## src/rtl/phy_rx_sync_ctrl.sv

```systemverilog
// Two-lane receive synchronizer in the clk_8f bit domain: per-lane MSB-first
// deserialization, comma search, byte alignment, lock sequencing and byte output.

module phy_rx_sync_lane #(
  parameter logic [7:0]  COMMA   = 8'hBC,
  parameter int unsigned BC_LOCK = 4
) (
  input  logic       clk_8f,
  input  logic       reset,
  input  logic       enable,
  input  logic       in_bit,
  output logic [7:0] data_out,
  output logic       valid_out,
  output logic       sync,
  output logic       sync_nxt_c
);

  localparam int unsigned BYTE_W = 8;
  localparam int unsigned BIT_W  = 3;
  localparam int unsigned CNT_W  = 4;
  localparam int unsigned SHR_W  = BYTE_W - 1;
  localparam logic [CNT_W-1:0] LOCK_CNT = CNT_W'(BC_LOCK);
  localparam logic [BIT_W-1:0] LAST_BIT = BIT_W'(BYTE_W - 1);

  typedef enum logic [1:0] {
    ST_SEARCH = 2'd0,
    ST_ALIGN  = 2'd1,
    ST_ACTIVE = 2'd2
  } state_t;

  state_t              state, state_nxt;
  // Only the low seven bits of the previous window are ever observed, so the
  // shift register keeps just those; the window supplies the eighth bit live.
  logic [SHR_W-1:0]    shreg, shreg_nxt;
  logic [BIT_W-1:0]    bit_cnt, bit_cnt_nxt;
  logic [CNT_W-1:0]    bc_cnt, bc_cnt_nxt;
  logic [BYTE_W-1:0]   data_nxt;
  logic                valid_nxt;

  logic [BYTE_W-1:0]   win_c;
  logic                comma_c;
  logic                boundary_c;
  logic [CNT_W-1:0]    bc_inc_c;

  assign win_c      = {shreg, in_bit};
  assign comma_c    = (win_c == COMMA);
  assign boundary_c = (state != ST_SEARCH) && (bit_cnt == LAST_BIT);
  assign bc_inc_c   = bc_cnt + CNT_W'(1);
  assign sync_nxt_c = (state_nxt == ST_ACTIVE);

  // State and datapath registers
  always_ff @(posedge clk_8f or posedge reset) begin
    if (reset) begin
      state     <= ST_SEARCH;
      shreg     <= '0;
      bit_cnt   <= '0;
      bc_cnt    <= '0;
      data_out  <= '0;
      valid_out <= 1'b0;
      sync      <= 1'b0;
    end else begin
      state     <= state_nxt;
      shreg     <= shreg_nxt;
      bit_cnt   <= bit_cnt_nxt;
      bc_cnt    <= bc_cnt_nxt;
      data_out  <= data_nxt;
      valid_out <= valid_nxt;
      sync      <= sync_nxt_c;
    end
  end

  // Next-state: comma search, alignment counting, byte capture
  always_comb begin
    state_nxt   = state;
    shreg_nxt   = shreg;
    bit_cnt_nxt = bit_cnt;
    bc_cnt_nxt  = bc_cnt;
    data_nxt    = data_out;
    valid_nxt   = valid_out;

    if (!enable) begin
      // A boundary landing on this edge is dropped along with the lock.
      state_nxt   = ST_SEARCH;
      bit_cnt_nxt = '0;
      bc_cnt_nxt  = '0;
      valid_nxt   = 1'b0;
    end else begin
      shreg_nxt = win_c[SHR_W-1:0];
      if (state != ST_SEARCH) begin
        bit_cnt_nxt = bit_cnt + BIT_W'(1);
      end
      case (state)
        ST_SEARCH: begin
          valid_nxt = 1'b0;
          if (comma_c) begin
            bit_cnt_nxt = '0;
            bc_cnt_nxt  = CNT_W'(1);
            state_nxt   = ST_ALIGN;
          end
        end
        ST_ALIGN: begin
          valid_nxt = 1'b0;
          if (boundary_c) begin
            if (comma_c) begin
              bc_cnt_nxt = bc_inc_c;
              if (bc_inc_c == LOCK_CNT) begin
                state_nxt = ST_ACTIVE;
              end
            end else begin
              bc_cnt_nxt = '0;
              state_nxt  = ST_SEARCH;
            end
          end
        end
        ST_ACTIVE: begin
          if (boundary_c) begin
            data_nxt  = win_c;
            valid_nxt = !comma_c;
          end
        end
        default: begin
          state_nxt = ST_SEARCH;
          valid_nxt = 1'b0;
        end
      endcase
    end
  end

endmodule

module phy_rx_sync_ctrl #(
  parameter logic [7:0]  COMMA   = 8'hBC,
  parameter int unsigned BC_LOCK = 4
) (
  input  logic       clk_8f,
  input  logic       reset,
  input  logic       enable,
  input  logic       in_0,
  input  logic       in_1,
  output logic [7:0] data_out_0,
  output logic [7:0] data_out_1,
  output logic       valid_out_0,
  output logic       valid_out_1,
  output logic       sync_0,
  output logic       sync_1,
  output logic       active
);

  logic sync_nxt_0_c;
  logic sync_nxt_1_c;

  phy_rx_sync_lane #(
    .COMMA   (COMMA),
    .BC_LOCK (BC_LOCK)
  ) u_lane_0 (
    .clk_8f     (clk_8f),
    .reset      (reset),
    .enable     (enable),
    .in_bit     (in_0),
    .data_out   (data_out_0),
    .valid_out  (valid_out_0),
    .sync       (sync_0),
    .sync_nxt_c (sync_nxt_0_c)
  );

  phy_rx_sync_lane #(
    .COMMA   (COMMA),
    .BC_LOCK (BC_LOCK)
  ) u_lane_1 (
    .clk_8f     (clk_8f),
    .reset      (reset),
    .enable     (enable),
    .in_bit     (in_1),
    .data_out   (data_out_1),
    .valid_out  (valid_out_1),
    .sync       (sync_1),
    .sync_nxt_c (sync_nxt_1_c)
  );

  // Registered from the lanes' next state so it tracks sync_0 & sync_1 exactly
  always_ff @(posedge clk_8f or posedge reset) begin
    if (reset) begin
      active <= 1'b0;
    end else begin
      active <= sync_nxt_0_c & sync_nxt_1_c;
    end
  end

endmodule

```

## config.mk

```make
export PLATFORM = ihp-sg13g2
export DESIGN_NAME = phy_rx_sync_ctrl
export DESIGN_NICKNAME = d
export VERILOG_FILES = /design/src/rtl/phy_rx_sync_ctrl.sv
export SDC_FILE = /design/constraint.sdc
export NUM_CORES = 1
export LEC_CHECK = 0
export CAP_MARGIN = 15
export CELL_PAD_IN_SITES_DETAIL_PLACEMENT = 1
export CELL_PAD_IN_SITES_GLOBAL_PLACEMENT = 2
export CORE_ASPECT_RATIO = 0.75
export CORE_MARGIN = 22
export CORE_UTILIZATION = 43
export DETAILED_ROUTE_END_ITERATION = 16
export DONT_BUFFER_PORTS = 1
export PLACE_DENSITY_LB_ADDON = 0.1
export SETUP_SLACK_MARGIN = 0.02
export SYNTH_ARGS = -nofsm -noshare
export SYNTH_HDL_FRONTEND = slang
export SYNTH_SLANG_ARGS = --single-unit
```

## constraint.sdc

```tcl
create_clock -name clk_8f -period 1.7 [get_ports clk_8f]
set_clock_uncertainty 0.2 [all_clocks]
set_input_delay 0.17 -clock clk_8f [delete_from_list [all_inputs] [get_ports clk_8f]]
set_output_delay 0.17 -clock clk_8f [all_outputs]
set_load 0.05 [all_outputs]
```

## Yosys cells after proc, flatten, opt, wreduce, memory -nomap -nowiden

Cells that the tools add are included.

| storage, ports and cells | value |
|---|---|
| bits in registers | 53 |
| output and inout bits | 21 |
| word-level logic and storage cells | 88 |

| operators by class | value |
|---|---|
| $add $sub $neg | 4 |
| equality and inequality tests | 20 |
| multiplexer cells | 36 |
| bitwise operators | 1 |
| reductions and logical operators | 12 |

Operators by type and width:

| cell | count |
|---|---|
| 2-to-1 mux 4 bit | 8 |
| 2-to-1 mux 3 bit | 8 |
| 2-to-1 mux 2 bit | 10 |
| inequality test 3 x 2 -> 1 bit (second input constant) | 6 |
| equality test 8 bit (second input constant) | 2 |
| case mux 4 bit (2 select lines) | 2 |
| case mux 2 bit (3 select lines) | 2 |
| AND reduction 3 bit | 4 |
| adder 4 x 1 -> 4 bit (second input constant) | 2 |
| equality test 2 bit (second input constant) | 4 |
| equality test 4 x 3 -> 1 bit (second input constant) | 2 |
| adder 3 x 1 -> 3 bit (second input constant) | 2 |
| equality test 3 bit (second input constant) | 2 |
| 2-to-1 mux 1 bit | 6 |
| inequality test 3 x 1 -> 1 bit (second input constant) | 2 |
| equality test 2 x 1 -> 1 bit (second input constant) | 2 |
| zero test 2 bit | 2 |
| nonzero test 2 bit | 2 |
| logical AND 1 bit | 2 |
| zero test 1 bit | 2 |
| bitwise AND 1 bit | 1 |

## Depth between registers and ports, before layout

Gate-level depths: netlist (run 1).

| depth | value |
|---|---|
| depth after elaboration | 9 |
| mapped depth | 5 |

## Modules after synthesis

From an unflattened synthesis (run 1), not the netlist that was laid out.

| unflattened totals | value |
|---|---|
| cell total of the unflattened synthesis | 210 |
| area total of the unflattened synthesis | 4205.7 um^2 |

Modules (own cells, without submodules):

| module | times used | cells an instance | area each (um^2) | seq. area each (um^2) |
|---|---|---|---|---|
| phy_rx_sync_lane (u_lane_0) | 1 | 102 | 2073.9 | 1224.7 |
| phy_rx_sync_lane (u_lane_1) | 1 | 105 | 2068.4 | 1224.7 |
| phy_rx_sync_ctrl | 1 | 3 | 63.5 | 49.0 |

## Worst setup path before layout (run 1)

OpenSTA, ideal clock, no wires.

| timing path | value |
|---|---|
| path kind | flip-flop to flip-flop |
| start point | reg u_lane_1.state[1] |
| end point | reg u_lane_1.data_out[0] |
| library setup time | 123 ps |
| arrival time | 1076 ps |
| required time | 1377 ps |
| slack | 301 ps |
| cell stages (with the launch flop) | 4 |
| path through | dfrbpq_1 > nand3b_1 > nor3_2 > mux2_1 |

| on the way | value |
|---|---|
| cells in the longest elaborated chain, start to end | 3 |

RTL lines:

| item | RTL line | text |
|---|---|---|
| from (decl) | 31 | `state_t state, state_nxt;` |
| from (signal assigned) | 62 | `state <= state_nxt;` |
| nonzero test 2 bit | 47 | `assign boundary_c = (state != ST_SEARCH) && (bit_cnt == LAST_BIT);` |
| logical AND 1 bit | 47 |  |
| AND reduction 3 bit (no source line) * | n/a |  |
| to (signal assigned) | 66 | `data_out <= data_nxt;` |
| to (decl) | 12 | `output logic [7:0] data_out,` |

Mark *: on every way between the ends. The rest lies on a longest branch, timed or not.
A chain may end at the register's enable or synchronous reset.

## Worst setup path after layout (run 1)

| timing path | value |
|---|---|
| start point | reg u_lane_1.shreg[4] |
| end point | reg u_lane_1.bc_cnt[0] |

| on the way | value |
|---|---|
| cells in the longest elaborated chain, start to end | 5 |

RTL lines:

| item | RTL line | text |
|---|---|---|
| from (decl) | 34 | `logic [SHR_W-1:0] shreg, shreg_nxt;` |
| from (signal assigned) | 63 | `shreg <= shreg_nxt;` |
| equality test 8 bit * | 46 | `assign comma_c = (win_c == COMMA);` |
| 2-to-1 mux 4 bit | 104 | `if (comma_c) begin` |
| 2-to-1 mux 4 bit | 103 | `if (boundary_c) begin` |
| case mux 4 bit (2 select lines) | 92 | `case (state)` |
| 2-to-1 mux 4 bit | 81 | `if (!enable) begin` |
| to (signal assigned) | 65 | `bc_cnt <= bc_cnt_nxt;` |
| to (decl) | 36 | `logic [CNT_W-1:0] bc_cnt, bc_cnt_nxt;` |

Mark *: on every way between the ends. The rest lies on a longest branch, timed or not. The select of a mux whose other input is x is not followed.

==> results of run 1 <==
-- sequential cells by signal, indices dropped and copies added, names as in the netlist, 2 cells and up --
| register | flops |
|---|---|
| u_lane_0.data_out | 8 |
| u_lane_1.data_out | 8 |
| u_lane_0.shreg | 7 |
| u_lane_1.shreg | 7 |
| u_lane_0.bc_cnt | 4 |
| u_lane_1.bc_cnt | 4 |
| u_lane_0.bit_cnt | 3 |
| u_lane_1.bit_cnt | 3 |
| u_lane_1.state | 2 |
-- Yosys cell counts (all sizes together) (4+ instances only) --
library cell,n
nand3b,5
a21oi,7
nand3,8
or4,4
buf,6
nand4,5
dfrbpq,51
nand2,7
mux2,30
and3,4
nor3,9
nor2,13
nand2b,6
inv,8
or2,5
o21ai,8
a22oi,10
and2,5
-- final cells by class --
cell class                      instances  area, µm²
Clock buffer                            9        131
Clock inverter                          5       27.2
Fill cell                             601       4790
Inverter                                8       43.5
Multi-Input combinational cell        141       1680
Sequential cell                        51       2500
Timing Repair Buffer                   33        377
-- cell families (layout without fill, tap and decap cells) --
kind of cell / after synthesis / after routing / share of synthesized area
mux: 30 / 30 / 0.129
flops: 51 / 51 / 0.585
buf+inv: 14 / 55 / 0.0225
compound gates: 29 / 29 / 0.0696
xor+xnor: 4 / 4 / 0.0136
simple gates: 78 / 78 / 0.180
-- power by group through the flow --
stage	Combinational, mW	Clock, mW	Sequential [mW]
floorplan	0.0890	0	1.77
global placement	0.102	0	1.78
detailed placement	0.104	0	1.79
CTS	0.158	0.488	1.76
global route	0.174	0.528	1.77
finish	0.162	0.471	1.76
-- through the flow --
stage / setup slack, ns / cell area (µm²) / total power [mW] / hold slack [ns]
floorplan: 0.230 / 4270 / 1.86 / 0.0905
global placement: 0.357 / 4340 / 1.88 / 0.0755
detailed placement: 0.286 / 4340 / 1.89 / 0.0778
CTS: 0.0231 / 4730 / 2.41 / 0.0103
global route: 0.0122 / 4750 / 2.47 / 0.0284
finish: 0.0616 / 4750 / 2.40 / 0.00872
-- worst max-delay path by stage --
| stage | start | to | slack [ns] |
|---|---|---|---|
| final | u_lane_1.shreg[4] | u_lane_1.bc_cnt[0] | 0.06 |
| after CTS | enable | u_lane_1.data_out[0] | 0.02 |
| after floorplan | reset | active | 0.23 |
| after global routing | u_lane_1.shreg[4] | u_lane_1.bc_cnt[0] | 0.01 |
| after detailed placement | u_lane_0.shreg[4] | u_lane_0.bc_cnt[2] | 0.29 |
| after global placement | u_lane_0.state[0] | u_lane_0.data_out[5] | 0.36 |
-- worst reg2reg max path, delay by kind of cell (launching register included) --
family | cells | stage delay [ns]
DFF | 1 | 0.22
AOI/OAI and AO/OA | 1 | 0.10
buffers and inverters | 1 | 0.36
and+or+nand+nor | 3 | 0.64
-- layer usage --
metal	wire (µm)	part of all wire	vias up
Metal5	0	0	-
Metal4	70	0.0087	0
Metal3	3770	0.47	14
Metal2	4250	0.53	818
Metal1	-	-	861
-- what timing repair did --
action,CTS,global route
gates resized for setup,0,3
setup buffers,0,1
hold endpoints to repair,30,0
hold buffers,14,0
setup endpoints to repair,0,4
==> impl_results.html, run 1 <==
<table>
<tr><th>Metric</th><th>Value</th></tr>
<tr><th colspan="2">Status</th></tr>
<tr><td>Result of the run</td><td>finished clean</td></tr>
<tr><th colspan="2">Global routing</th></tr>
<tr><td>Initial antenna violation count</td><td>0</td></tr>
<tr><td>Metal3 track demand over resource in global routing</td><td>0.0891</td></tr>
<tr><td>Number of global-route vias before repair</td><td>1847</td></tr>
<tr><td>Global-route track usage on Metal4</td><td>0</td></tr>
<tr><td>GR Util All Layers</td><td>0.0545</td></tr>
<tr><td>Global routing Metal2 resource utilization</td><td>0.134</td></tr>
<tr><td>First-pass GRT wire length</td><td>roughly 13000 µm</td></tr>
<tr><td>Largest net degree at the start of global routing</td><td>14</td></tr>
<tr><td>Overflow left after global routing</td><td>0</td></tr>
<tr><td>Most used routing layer in global routing</td><td>Metal2</td></tr>
<tr><th colspan="2">Worst setup path</th></tr>
<tr><td>Critical path capture point type</td><td>flip-flop</td></tr>
<tr><td>Crit path cell chain</td><td>nand4_1, or3_2, o21ai_1, and3_1, dlygate4sd3_1</td></tr>
<tr><td>Crit path arrival time</td><td>1.56 ns</td></tr>
<tr><td>Max stage delay cell, worst path</td><td>sg13g2_dlygate4sd3_1</td></tr>
<tr><td>Number of buffer and inverter stages on the critical path</td><td>1</td></tr>
<tr><td>Largest fanout on the critical path</td><td>6</td></tr>
<tr><td>Setup slack, reg-to-reg</td><td>0.06 ns</td></tr>
<tr><td>End of the worst register-to-register path</td><td>u_lane_1.bc_cnt[0]</td></tr>
<tr><td>Worst reg2reg startpoint</td><td>u_lane_1.shreg[4]</td></tr>
<tr><td>CP Launch Type</td><td>flip-flop</td></tr>
<tr><td>Critical path's top delay family</td><td>simple AND/OR/NAND/NOR gates</td></tr>
<tr><td>R2R depth</td><td>5</td></tr>
<tr><td>Worst Path Required</td><td>1.62 ns</td></tr>
<tr><td>Critical Setup Path Class</td><td>reg2reg</td></tr>
<tr><td>Logic depth of the worst setup path including buffers</td><td>5</td></tr>
<tr><td>Crit path largest cell delay</td><td>0.36 ns</td></tr>
<tr><th colspan="2">Timing</th></tr>
<tr><td>Fmax</td><td>610 MHz</td></tr>
<tr><td>Fin Setup TNS</td><td>0 ns</td></tr>
<tr><td>Count of endpoints failing setup in the final report</td><td>0</td></tr>
<tr><td>Worst max-slew margin expressed relative to the limit</td><td>0.864</td></tr>
<tr><td>Max-fanout violation count</td><td>0</td></tr>
<tr><td>Setup repair after global routing missed its margin</td><td>false</td></tr>
<tr><td>Transition at the pin with the smallest max-transition slack</td><td>0.341 ns</td></tr>
<tr><td>Count of pins over their slew limit</td><td>0</td></tr>
<tr><td>Final Cycle Share</td><td>0.964</td></tr>
<tr><td>Number of failing hold endpoints at the final stage</td><td>0</td></tr>
<tr><td>Period minus WS final</td><td>1.64 ns</td></tr>
<tr><th colspan="2">Floorplanning</th></tr>
<tr><td>IO Pins</td><td>26</td></tr>
<tr><td>Std-Cell Core Area</td><td>between 9000 and 10000 µm²</td></tr>
<tr><td>Initial core utilization</td><td>0.448</td></tr>
<tr><td>Die Area</td><td>20700 µm²</td></tr>
<tr><td>Tap cells</td><td>0</td></tr>
<tr><td>Die height</td><td>about 130 µm</td></tr>
<tr><td>Site Rows</td><td>22</td></tr>
<tr><td>Horizontal die dimension</td><td>between 150 and 200 µm</td></tr>
<tr><th colspan="2">Drt</th></tr>
<tr><td>Vias/cell</td><td>6.85</td></tr>
<tr><td>Average wire per standard cell</td><td>approximately 33 µm</td></tr>
<tr><td>Antenna violation net count after detailed routing</td><td>0</td></tr>
<tr><td>Total number of vias</td><td>approximately 1.7k</td></tr>
<tr><td>Post-route DRC</td><td>0</td></tr>
<tr><td>Initial DRC Count</td><td>81</td></tr>
<tr><td>Drt first pass iters</td><td>4</td></tr>
<tr><td>DRT Wirelength</td><td>8080 µm</td></tr>
<tr><th colspan="2">Clock tree</th></tr>
<tr><td>Number of CTS-inserted buffers</td><td>9</td></tr>
<tr><td>Clock sink count</td><td>51</td></tr>
<tr><td>Maximum level of the CTS H-tree</td><td>3</td></tr>
<tr><td>Buffer cell driving the clock tree root</td><td>sg13g2_buf_4</td></tr>
<tr><td>Clock transition at path regs</td><td>roughly 0.05 ns</td></tr>
<tr><td>Latest clock arrival within the worst-skew pair</td><td>between 0.2 and 0.25 ns</td></tr>
<tr><td>Number of buffers on the longest clock path</td><td>2</td></tr>
<tr><td>CTS tree</td><td>done</td></tr>
<tr><th colspan="2">Finish</th></tr>
<tr><td>Most frequent cells in the layout</td><td>51 x sg13g2_dfrbpq_1, 27 x sg13g2_mux2_1, 16 x sg13g2_buf_1</td></tr>
<tr><td>Number of nets in the final layout</td><td>between 200 and 250</td></tr>
<tr><td>Antenna diodes</td><td>0</td></tr>
<tr><td>Final core occ</td><td>0.498</td></tr>
<tr><td>Non-filler instance count after layout</td><td>about 250</td></tr>
<tr><td>Fraction of layout cells with a size suffix above 1</td><td>0.0769</td></tr>
<tr><td>Most common library cell in the layout ignoring fill and taps</td><td>sg13g2_dfrbpq_1</td></tr>
<tr><td>P&amp;R area growth vs syn</td><td>11.3%</td></tr>
<tr><th colspan="2">Logic synthesis</th></tr>
<tr><td>Sequential fraction of the synthesis area</td><td>0.585</td></tr>
<tr><td>Number of warning messages in the yosys log</td><td>1</td></tr>
<tr><td>Number of nets produced by synthesis</td><td>211</td></tr>
<tr><td>Dominant cell type by area after synthesis</td><td>sg13g2_dfrbpq_1</td></tr>
<tr><td>Cells taking the most area after synthesis</td><td>sg13g2_dfrbpq_1 59%, sg13g2_mux2_1 11%, sg13g2_a22oi_1 2.5%, sg13g2_nor2_1 2.0%, sg13g2_nand3_1 1.7%</td></tr>
<tr><td>Cells after Synth</td><td>206</td></tr>
<tr><td>Average size of a mapped cell</td><td>20.7 µm²</td></tr>
<tr><td>Proportion of netlist area held by the largest area contributor</td><td>0.585</td></tr>
<tr><td>Post-synthesis cell type count</td><td>30</td></tr>
<tr><td>Predominant post-synthesis flop cell</td><td>sg13g2_dfrbpq_1</td></tr>
<tr><td>Cell area after synthesis</td><td>4270 µm²</td></tr>
<tr><td>Post-synthesis sequential element count</td><td>51</td></tr>
<tr><th colspan="2">Power</th></tr>
<tr><td>Net Sw Frac</td><td>0.156</td></tr>
<tr><td>Switching power</td><td>373 µW</td></tr>
<tr><td>Sequential fraction of design power</td><td>0.736</td></tr>
<tr><td>Portion of total power attributed to the clock network</td><td>0.197</td></tr>
<tr><td>Leakage dissipation</td><td>around 300 nW</td></tr>
<tr><td>Portion of total power attributed to combinational logic</td><td>0.068</td></tr>
<tr><td>Power per cell area</td><td>between 500 and 600 nW/µm²</td></tr>
<tr><td>Cell-internal power</td><td>2.02 mW</td></tr>
<tr><td>Max IR drop VDD</td><td>roughly 4.2 mV</td></tr>
<tr><th colspan="2">Hold path</th></tr>
<tr><td>Start point of the worst min-delay path</td><td>enable</td></tr>
<tr><td>Worst hold-check path type</td><td>in2reg</td></tr>
<tr><td>Destination of the worst hold path</td><td>u_lane_0.bc_cnt[1]</td></tr>
<tr><td>Number of cells on the worst hold path</td><td>4</td></tr>
<tr><th colspan="2">Placed design</th></tr>
<tr><td>Global placer's final weighted congestion</td><td>roughly 0.50</td></tr>
<tr><td>Cell Count Post-Placement</td><td>217</td></tr>
<tr><td>Final HPWL from detailed placement</td><td>5530 µm</td></tr>
<tr><td>Port-buffer cells</td><td>0</td></tr>
<tr><th colspan="2">Run</th></tr>
<tr><td>Max-cap viol count</td><td>0</td></tr>
</table>
(Power assumes the default switching activity.)
==> run 2, diff against run 1 <==
Settings changed: CORE_MARGIN 22 to unset.
==> run 2 against run 1 <==
  * Register-to-register slack hardly changed
  * Design area increased by 0.23%
  * Sequential cell count unchanged
  * Non-clock buffer count up 2
  * Global-route usage up 0.78 points
  * Final cell count rose by 0.81%
  * First-iteration DRC count decreased by 36%
  * Via count is 1.2% lower
  * Largest cell class unchanged
==> impl_results.html, run 2 (synthesized netlist as in run 1, its figures left out) <==
<table>
<tr><th>Metric</th><th>Value</th></tr>
<tr><th colspan="2">Clock tree</th></tr>
<tr><td>Clock transition at path regs</td><td>0.05 ns</td></tr>
<tr><td>Buffer cell driving the clock tree root</td><td>sg13g2_buf_4</td></tr>
<tr><td>Clock sink count</td><td>51</td></tr>
<tr><td>Maximum level of the CTS H-tree</td><td>3</td></tr>
<tr><td>Latest clock arrival within the worst-skew pair</td><td>roughly 0.23 ns</td></tr>
<tr><td>Number of buffers on the longest clock path</td><td>2</td></tr>
<tr><td>Number of CTS-inserted buffers</td><td>9</td></tr>
<tr><td>CTS tree</td><td>done</td></tr>
<tr><th colspan="2">Global routing</th></tr>
<tr><td>Initial antenna violation count</td><td>0</td></tr>
<tr><td>Number of global-route vias before repair</td><td>1875</td></tr>
<tr><td>Overflow left after global routing</td><td>0</td></tr>
<tr><td>GR Util All Layers</td><td>0.0623</td></tr>
<tr><td>Largest net degree at the start of global routing</td><td>13</td></tr>
<tr><td>First-pass GRT wire length</td><td>between 10000 and 15000 µm</td></tr>
<tr><th colspan="2">Timing</th></tr>
<tr><td>Max-fanout violation count</td><td>0</td></tr>
<tr><td>Period minus WS final</td><td>1.63 ns</td></tr>
<tr><td>Fin Setup TNS</td><td>0 ns</td></tr>
<tr><td>Count of pins over their slew limit</td><td>0</td></tr>
<tr><td>Transition at the pin with the smallest max-transition slack</td><td>0.311 ns</td></tr>
<tr><td>Number of failing hold endpoints at the final stage</td><td>0</td></tr>
<tr><td>Worst hold slack</td><td>0.0207 ns</td></tr>
<tr><td>Setup slack after layout</td><td>around 0.066 ns</td></tr>
<tr><td>Final Cycle Share</td><td>0.961</td></tr>
<tr><td>Fmax</td><td>612 MHz</td></tr>
<tr><td>Worst max-slew margin expressed relative to the limit</td><td>0.876</td></tr>
<tr><td>Count of endpoints failing setup in the final report</td><td>0</td></tr>
<tr><th colspan="2">Hold path</th></tr>
<tr><td>Number of cells on the worst hold path</td><td>3</td></tr>
<tr><td>Worst hold-check path type</td><td>in2reg</td></tr>
<tr><td>Start point of the worst min-delay path</td><td>enable</td></tr>
<tr><td>Destination of the worst hold path</td><td>u_lane_0.bit_cnt[2]</td></tr>
<tr><th colspan="2">Worst setup path</th></tr>
<tr><td>Worst Path Required</td><td>1.62 ns</td></tr>
<tr><td>Critical path capture point type</td><td>flip-flop</td></tr>
<tr><td>Largest fanout on the critical path</td><td>6</td></tr>
<tr><td>Setup slack, reg-to-reg</td><td>between 0.06 and 0.07 ns</td></tr>
<tr><td>Critical Setup Path Class</td><td>reg2reg</td></tr>
<tr><td>CP Launch Type</td><td>flip-flop</td></tr>
<tr><td>Crit path arrival time</td><td>1.55 ns</td></tr>
<tr><td>End of the worst register-to-register path</td><td>u_lane_0.bc_cnt[0]</td></tr>
<tr><td>R2R depth</td><td>5</td></tr>
<tr><td>Worst reg2reg startpoint</td><td>u_lane_0.shreg[2]</td></tr>
<tr><th colspan="2">Power</th></tr>
<tr><td>Max IR drop VDD</td><td>6.02 mV</td></tr>
<tr><td>Leakage dissipation</td><td>300 nW</td></tr>
<tr><td>Power per cell area</td><td>between 500 and 600 nW/µm²</td></tr>
<tr><th colspan="2">Drt</th></tr>
<tr><td>Post-route DRC</td><td>0</td></tr>
<tr><td>Total number of vias</td><td>1672</td></tr>
<tr><td>Vias/cell</td><td>6.71</td></tr>
<tr><td>DRT Metal2 WL</td><td>approximately 4000 µm</td></tr>
<tr><td>Drt first pass iters</td><td>4</td></tr>
<tr><td>DRT Wirelength</td><td>7800 µm</td></tr>
<tr><td>Detailed-routed wire length on Metal3</td><td>3690 µm</td></tr>
<tr><td>Initial DRC Count</td><td>52</td></tr>
<tr><td>Average wire per standard cell</td><td>between 30 and 40 µm</td></tr>
<tr><td>Amount of wire on Metal4 after detailed routing</td><td>69 µm</td></tr>
<tr><td>Antenna violation net count after detailed routing</td><td>0</td></tr>
<tr><th colspan="2">Floorplanning</th></tr>
<tr><td>Initial core utilization</td><td>0.448</td></tr>
<tr><td>Die Area</td><td>18200 µm²</td></tr>
<tr><td>Site Rows</td><td>22</td></tr>
<tr><td>Die height</td><td>121 µm</td></tr>
<tr><td>Horizontal die dimension</td><td>around 150 µm</td></tr>
<tr><td>IO Pins</td><td>26</td></tr>
<tr><td>Std-Cell Core Area</td><td>9540 µm²</td></tr>
<tr><td>Tap cells</td><td>0</td></tr>
<tr><th colspan="2">Finish</th></tr>
<tr><td>Number of nets in the final layout</td><td>roughly 250</td></tr>
<tr><td>Number of fill cells</td><td>610</td></tr>
<tr><td>Most frequent cells in the layout</td><td>51 x sg13g2_dfrbpq_1, 27 x sg13g2_mux2_1, 17 x sg13g2_buf_1</td></tr>
<tr><td>Most common library cell in the layout ignoring fill and taps</td><td>sg13g2_dfrbpq_1</td></tr>
<tr><td>Antenna diodes</td><td>0</td></tr>
<tr><td>Final core occ</td><td>0.499</td></tr>
<tr><td>Registers with the most flip-flops</td><td>u_lane_0.data_out x8, u_lane_1.data_out x8</td></tr>
<tr><td>Fraction of layout cells with a size suffix above 1</td><td>0.0803</td></tr>
<tr><td>P&amp;R area growth vs syn</td><td>11.6%</td></tr>
<tr><th colspan="2">Run</th></tr>
<tr><td>Max-cap viol count</td><td>0</td></tr>
<tr><th colspan="2">Placed design</th></tr>
<tr><td>Worst slack after detailed placement</td><td>0.321 ns</td></tr>
<tr><td>Final HPWL from detailed placement</td><td>between 5000 and 6000 µm</td></tr>
<tr><td>Global placer's final weighted congestion</td><td>0.497</td></tr>
<tr><td>Port-buffer cells</td><td>0</td></tr>
<tr><th colspan="2">Status</th></tr>
<tr><td>Result of the run</td><td>finished clean</td></tr>
</table>
run 2: changes by cell type in the layout (fill, tap and decap cells not counted):
cell,before,now
sg13g2_buf_1,16,17
sg13g2_buf_2,2,4
sg13g2_buf_4,10,9
run 2: layer usage:
layer,GRT usage,up-vias,share of wire
Metal3,0.104,8,0.47
Metal1,-,866,-
Metal5,0,-,0
Metal4,0,0,0.0089
Metal2,0.150,798,0.52
run 2: worst max path at each step:
stage,end,startpoint,depth (start not counted)
2_1_floorplan,active,reset,1
3_3_place_gp,active,u_lane_1.shreg[4],4
3_5_place_dp,active,u_lane_0.shreg[4],4
4_1_cts,u_lane_1.data_out[7],enable,5
5_1_grt,u_lane_0.bc_cnt[0],u_lane_0.shreg[2],5
6_report,u_lane_0.bc_cnt[0],u_lane_0.shreg[2],5
run 2: power breakdown:
| group | switching [mW] | internal, mW |
|---|---|---|
| Sequential | 0.0512 | 1.72 |
| Combinational | 0.0582 | 0.0992 |
| Clock | 0.266 | 0.204 |
run 2: critical path, cell delays in order (launching register included):
cell	delay [ns]
sg13g2_dfrbpq_1	0.23
sg13g2_nand4_1	0.23
sg13g2_or3_1	0.26
sg13g2_o21ai_1	0.11
sg13g2_and3_1	0.13
sg13g2_dlygate4sd3_1	0.35
run 2: through the flow:
step	power [mW]	instances	cell area, µm²
floorplan	1.86	206	4270
global placement	1.88	215	4330
detailed placement	1.89	215	4330
CTS	2.40	243	4710
global route	2.47	249	4760
finish	2.39	249	4760
run 2: timing repair:
action | 4_1_cts | 5_1_grt
resized for setup | 0 | 3
endpoints found under the hold margin | 30 | 0
setup buffers | 0 | 5
setup endpoints to repair | 0 | 13
hold buffers | 14 | 0
run 2: layout make-up:
type,instances,area [µm²],area share
flip-flops and latches,51,2500,0.524
multi-input cells,141,1680,0.352
repair buffers,35,388,0.0815
clock buffers,9,131,0.0274
inverters,8,43.5,0.00914
clock inverters,5,27.2,0.00571
==> run 3, diff against run 2 <==
Settings changed: CORE_UTILIZATION 43 to 47.
Clock period 1.7 ns to 1.9 ns, I/O delays scaled along.
==> run 3 against run 2 <==
  * Non-clock buffer count down 10
  * Sequential cell count unchanged
  * Final cell count down 4.0%
  * Via count down 0.12%
  * First-iteration DRC count up 58%
  * Wire length down 0.97%
  * Die area down 6.3%
  * Sequential share of layout area up 1.3 points
  * Combinational power down 29%
  * Highest routed layer unchanged
==> impl_results.html, run 3 (synthesized netlist as in run 1, its figures left out) <==
<table>
<tr><th>Metric</th><th>Value</th></tr>
<tr><th colspan="2">Floorplanning</th></tr>
<tr><td>Initial core utilization</td><td>0.491</td></tr>
<tr><td>Die height</td><td>~120 µm</td></tr>
<tr><td>Site Rows</td><td>21</td></tr>
<tr><td>Horizontal die dimension</td><td>145 µm</td></tr>
<tr><td>Tap cells</td><td>0</td></tr>
<tr><td>Die Area</td><td>17000 µm²</td></tr>
<tr><td>Std-Cell Core Area</td><td>8690 µm²</td></tr>
<tr><td>IO Pins</td><td>26</td></tr>
<tr><th colspan="2">Finish</th></tr>
<tr><td>Number of nets in the final layout</td><td>241</td></tr>
<tr><td>Number of fill cells</td><td>535</td></tr>
<tr><td>Area of the multi-input gates</td><td>1670 µm²</td></tr>
<tr><td>Non-filler instance count after layout</td><td>around 240</td></tr>
<tr><td>Most common library cell in the layout ignoring fill and taps</td><td>sg13g2_dfrbpq_1</td></tr>
<tr><td>P&amp;R area growth vs syn</td><td>8.84%</td></tr>
<tr><td>Antenna diodes</td><td>0</td></tr>
<tr><td>Sequential cell area</td><td>2500 µm²</td></tr>
<tr><td>Fraction of layout cells with a size suffix above 1</td><td>0.0628</td></tr>
<tr><td>Registers with the most flip-flops</td><td>u_lane_0.data_out x8, u_lane_1.data_out x8</td></tr>
<tr><td>Most frequent cells in the layout</td><td>51 x sg13g2_dfrbpq_1, 27 x sg13g2_mux2_1, 15 x sg13g2_buf_1</td></tr>
<tr><td>Post-layout instance area</td><td>around 4600 µm²</td></tr>
<tr><th colspan="2">Hold path</th></tr>
<tr><td>Number of cells on the worst hold path</td><td>4</td></tr>
<tr><td>Destination of the worst hold path</td><td>u_lane_1.bc_cnt[2]</td></tr>
<tr><td>Worst hold-check path type</td><td>in2reg</td></tr>
<tr><td>Start point of the worst min-delay path</td><td>enable</td></tr>
<tr><th colspan="2">Global routing</th></tr>
<tr><td>Largest net degree at the start of global routing</td><td>16</td></tr>
<tr><td>Initial antenna violation count</td><td>0</td></tr>
<tr><td>Overflow left after global routing</td><td>0</td></tr>
<tr><td>GR Util All Layers</td><td>0.0644</td></tr>
<tr><td>Number of global-route vias before repair</td><td>1792</td></tr>
<tr><td>First-pass GRT wire length</td><td>12300 µm</td></tr>
<tr><th colspan="2">Clock tree</th></tr>
<tr><td>Latest clock arrival within the worst-skew pair</td><td>0.23 ns</td></tr>
<tr><td>Post-CTS resize count</td><td>0</td></tr>
<tr><td>Number of buffers added for setup after CTS</td><td>0</td></tr>
<tr><td>Maximum level of the CTS H-tree</td><td>3</td></tr>
<tr><td>Buffer cell driving the clock tree root</td><td>sg13g2_buf_4</td></tr>
<tr><td>Cts-stage hold buffer count</td><td>10</td></tr>
<tr><td>CTS tree</td><td>done</td></tr>
<tr><td>Number of buffers on the longest clock path</td><td>2</td></tr>
<tr><td>Clock transition at path regs</td><td>0.05 ns</td></tr>
<tr><td>Number of CTS-inserted buffers</td><td>9</td></tr>
<tr><td>Clock sink count</td><td>51</td></tr>
<tr><th colspan="2">Drt</th></tr>
<tr><td>Antenna violation net count after detailed routing</td><td>0</td></tr>
<tr><td>Average wire per standard cell</td><td>32.3 µm</td></tr>
<tr><td>Post-route DRC</td><td>0</td></tr>
<tr><td>Amount of wire on Metal4 after detailed routing</td><td>slightly above 60 µm</td></tr>
<tr><td>Drt first pass iters</td><td>4</td></tr>
<tr><td>DRT Metal2 WL</td><td>4130 µm</td></tr>
<tr><td>Detailed-routed wire length on Metal3</td><td>around 3500 µm</td></tr>
<tr><td>Total number of vias</td><td>1670</td></tr>
<tr><td>Initial DRC Count</td><td>82</td></tr>
<tr><td>DRT Wirelength</td><td>between 7000 and 8000 µm</td></tr>
<tr><td>Vias/cell</td><td>6.99</td></tr>
<tr><th colspan="2">Placed design</th></tr>
<tr><td>Post-detailed-placement cell area</td><td>4300 µm²</td></tr>
<tr><td>Global placer's final weighted congestion</td><td>0.487</td></tr>
<tr><td>Final HPWL from detailed placement</td><td>about 5400 µm</td></tr>
<tr><td>Port-buffer cells</td><td>0</td></tr>
<tr><td>Cell Count Post-Placement</td><td>212</td></tr>
<tr><th colspan="2">Timing</th></tr>
<tr><td>Transition at the pin with the smallest max-transition slack</td><td>0.406 ns</td></tr>
<tr><td>Worst hold slack</td><td>around 0.063 ns</td></tr>
<tr><td>Worst max-slew margin expressed relative to the limit</td><td>0.838</td></tr>
<tr><td>Number of failing hold endpoints at the final stage</td><td>0</td></tr>
<tr><td>Max-fanout violation count</td><td>0</td></tr>
<tr><td>Final Cycle Share</td><td>0.898</td></tr>
<tr><td>Fin Setup TNS</td><td>0 ns</td></tr>
<tr><td>Fmax</td><td>roughly 590 MHz</td></tr>
<tr><td>Count of pins over their slew limit</td><td>0</td></tr>
<tr><td>Count of endpoints failing setup in the final report</td><td>0</td></tr>
<tr><td>Period minus WS final</td><td>1.71 ns</td></tr>
<tr><td>Setup repair after global routing missed its margin</td><td>false</td></tr>
<tr><th colspan="2">Power</th></tr>
<tr><td>Max IR drop VDD</td><td>approximately 7 mV</td></tr>
<tr><td>Power per cell area</td><td>455 nW/µm²</td></tr>
<tr><td>Final total power</td><td>2.11 mW</td></tr>
<tr><td>Leakage dissipation</td><td>255 nW</td></tr>
<tr><th colspan="2">Worst setup path</th></tr>
<tr><td>CP Launch Type</td><td>flip-flop</td></tr>
<tr><td>Worst Path Required</td><td>1.81 ns</td></tr>
<tr><td>Crit path arrival time</td><td>1.62 ns</td></tr>
<tr><td>Largest fanout on the critical path</td><td>6</td></tr>
<tr><td>R2R depth</td><td>5</td></tr>
<tr><td>End of the worst register-to-register path</td><td>u_lane_0.bc_cnt[0]</td></tr>
<tr><td>Critical path capture point type</td><td>flip-flop</td></tr>
<tr><td>Critical Path Start</td><td>u_lane_0.shreg[4]</td></tr>
<tr><td>Critical Setup Path Class</td><td>reg2reg</td></tr>
<tr><td>Worst reg2reg startpoint</td><td>u_lane_0.shreg[4]</td></tr>
<tr><td>Setup slack, reg-to-reg</td><td>0.19 ns</td></tr>
<tr><th colspan="2">Run</th></tr>
<tr><td>Max-cap viol count</td><td>0</td></tr>
<tr><th colspan="2">Status</th></tr>
<tr><td>Result of the run</td><td>finished clean</td></tr>
</table>
[run 3: critical path: stages (launching register included)]
cell	delay, ns
sg13g2_dfrbpq_1	0.22
sg13g2_nand4_1	0.28
sg13g2_or3_1	0.28
sg13g2_o21ai_1	0.11
sg13g2_and3_1	0.13
sg13g2_dlygate4sd3_1	0.36
[run 3: layer usage]
metal   global-route usage  share of wire  vias up
Metal4                   0         0.0079        0
Metal5                   0              0        -
Metal3               0.104           0.46       14
Metal1                   -              -      847
Metal2               0.160           0.53      809
[run 3: area by class of cell]
| class | count | area share |
|---|---|---|
| Multi-Input combinational cell | 141 | 0.360 |
| Timing Repair Buffer | 25 | 0.0586 |
| Sequential cell | 51 | 0.538 |
| Clock buffer | 9 | 0.0281 |
| Inverter | 8 | 0.00937 |
| Clock inverter | 5 | 0.00586 |
[run 3: how the worst max path moves through the flow]
stage	end	slack (ns)	cells past startpoint
2_1_floorplan	active	0.41	1
3_3_place_gp	active	0.48	4
3_5_place_dp	active	0.46	4
4_1_cts	u_lane_0.data_out[5]	0.10	4
5_1_grt	u_lane_0.bc_cnt[0]	0.06	5
6_report	u_lane_0.bc_cnt[0]	0.19	5
[run 3: where the power goes]
part,internal [mW],switching [mW]
clock,0.183,0.238
combinational,0.0624,0.0487
sequential,1.53,0.0460
[run 3: through the flow]
stage          setup WS [ns]   util
2_1_floorplan          0.410      -
3_5_place_dp           0.458  0.495
6_report               0.193  0.535
5_1_grt               0.0595  0.535
3_3_place_gp           0.476  0.495
4_1_cts                0.100  0.532
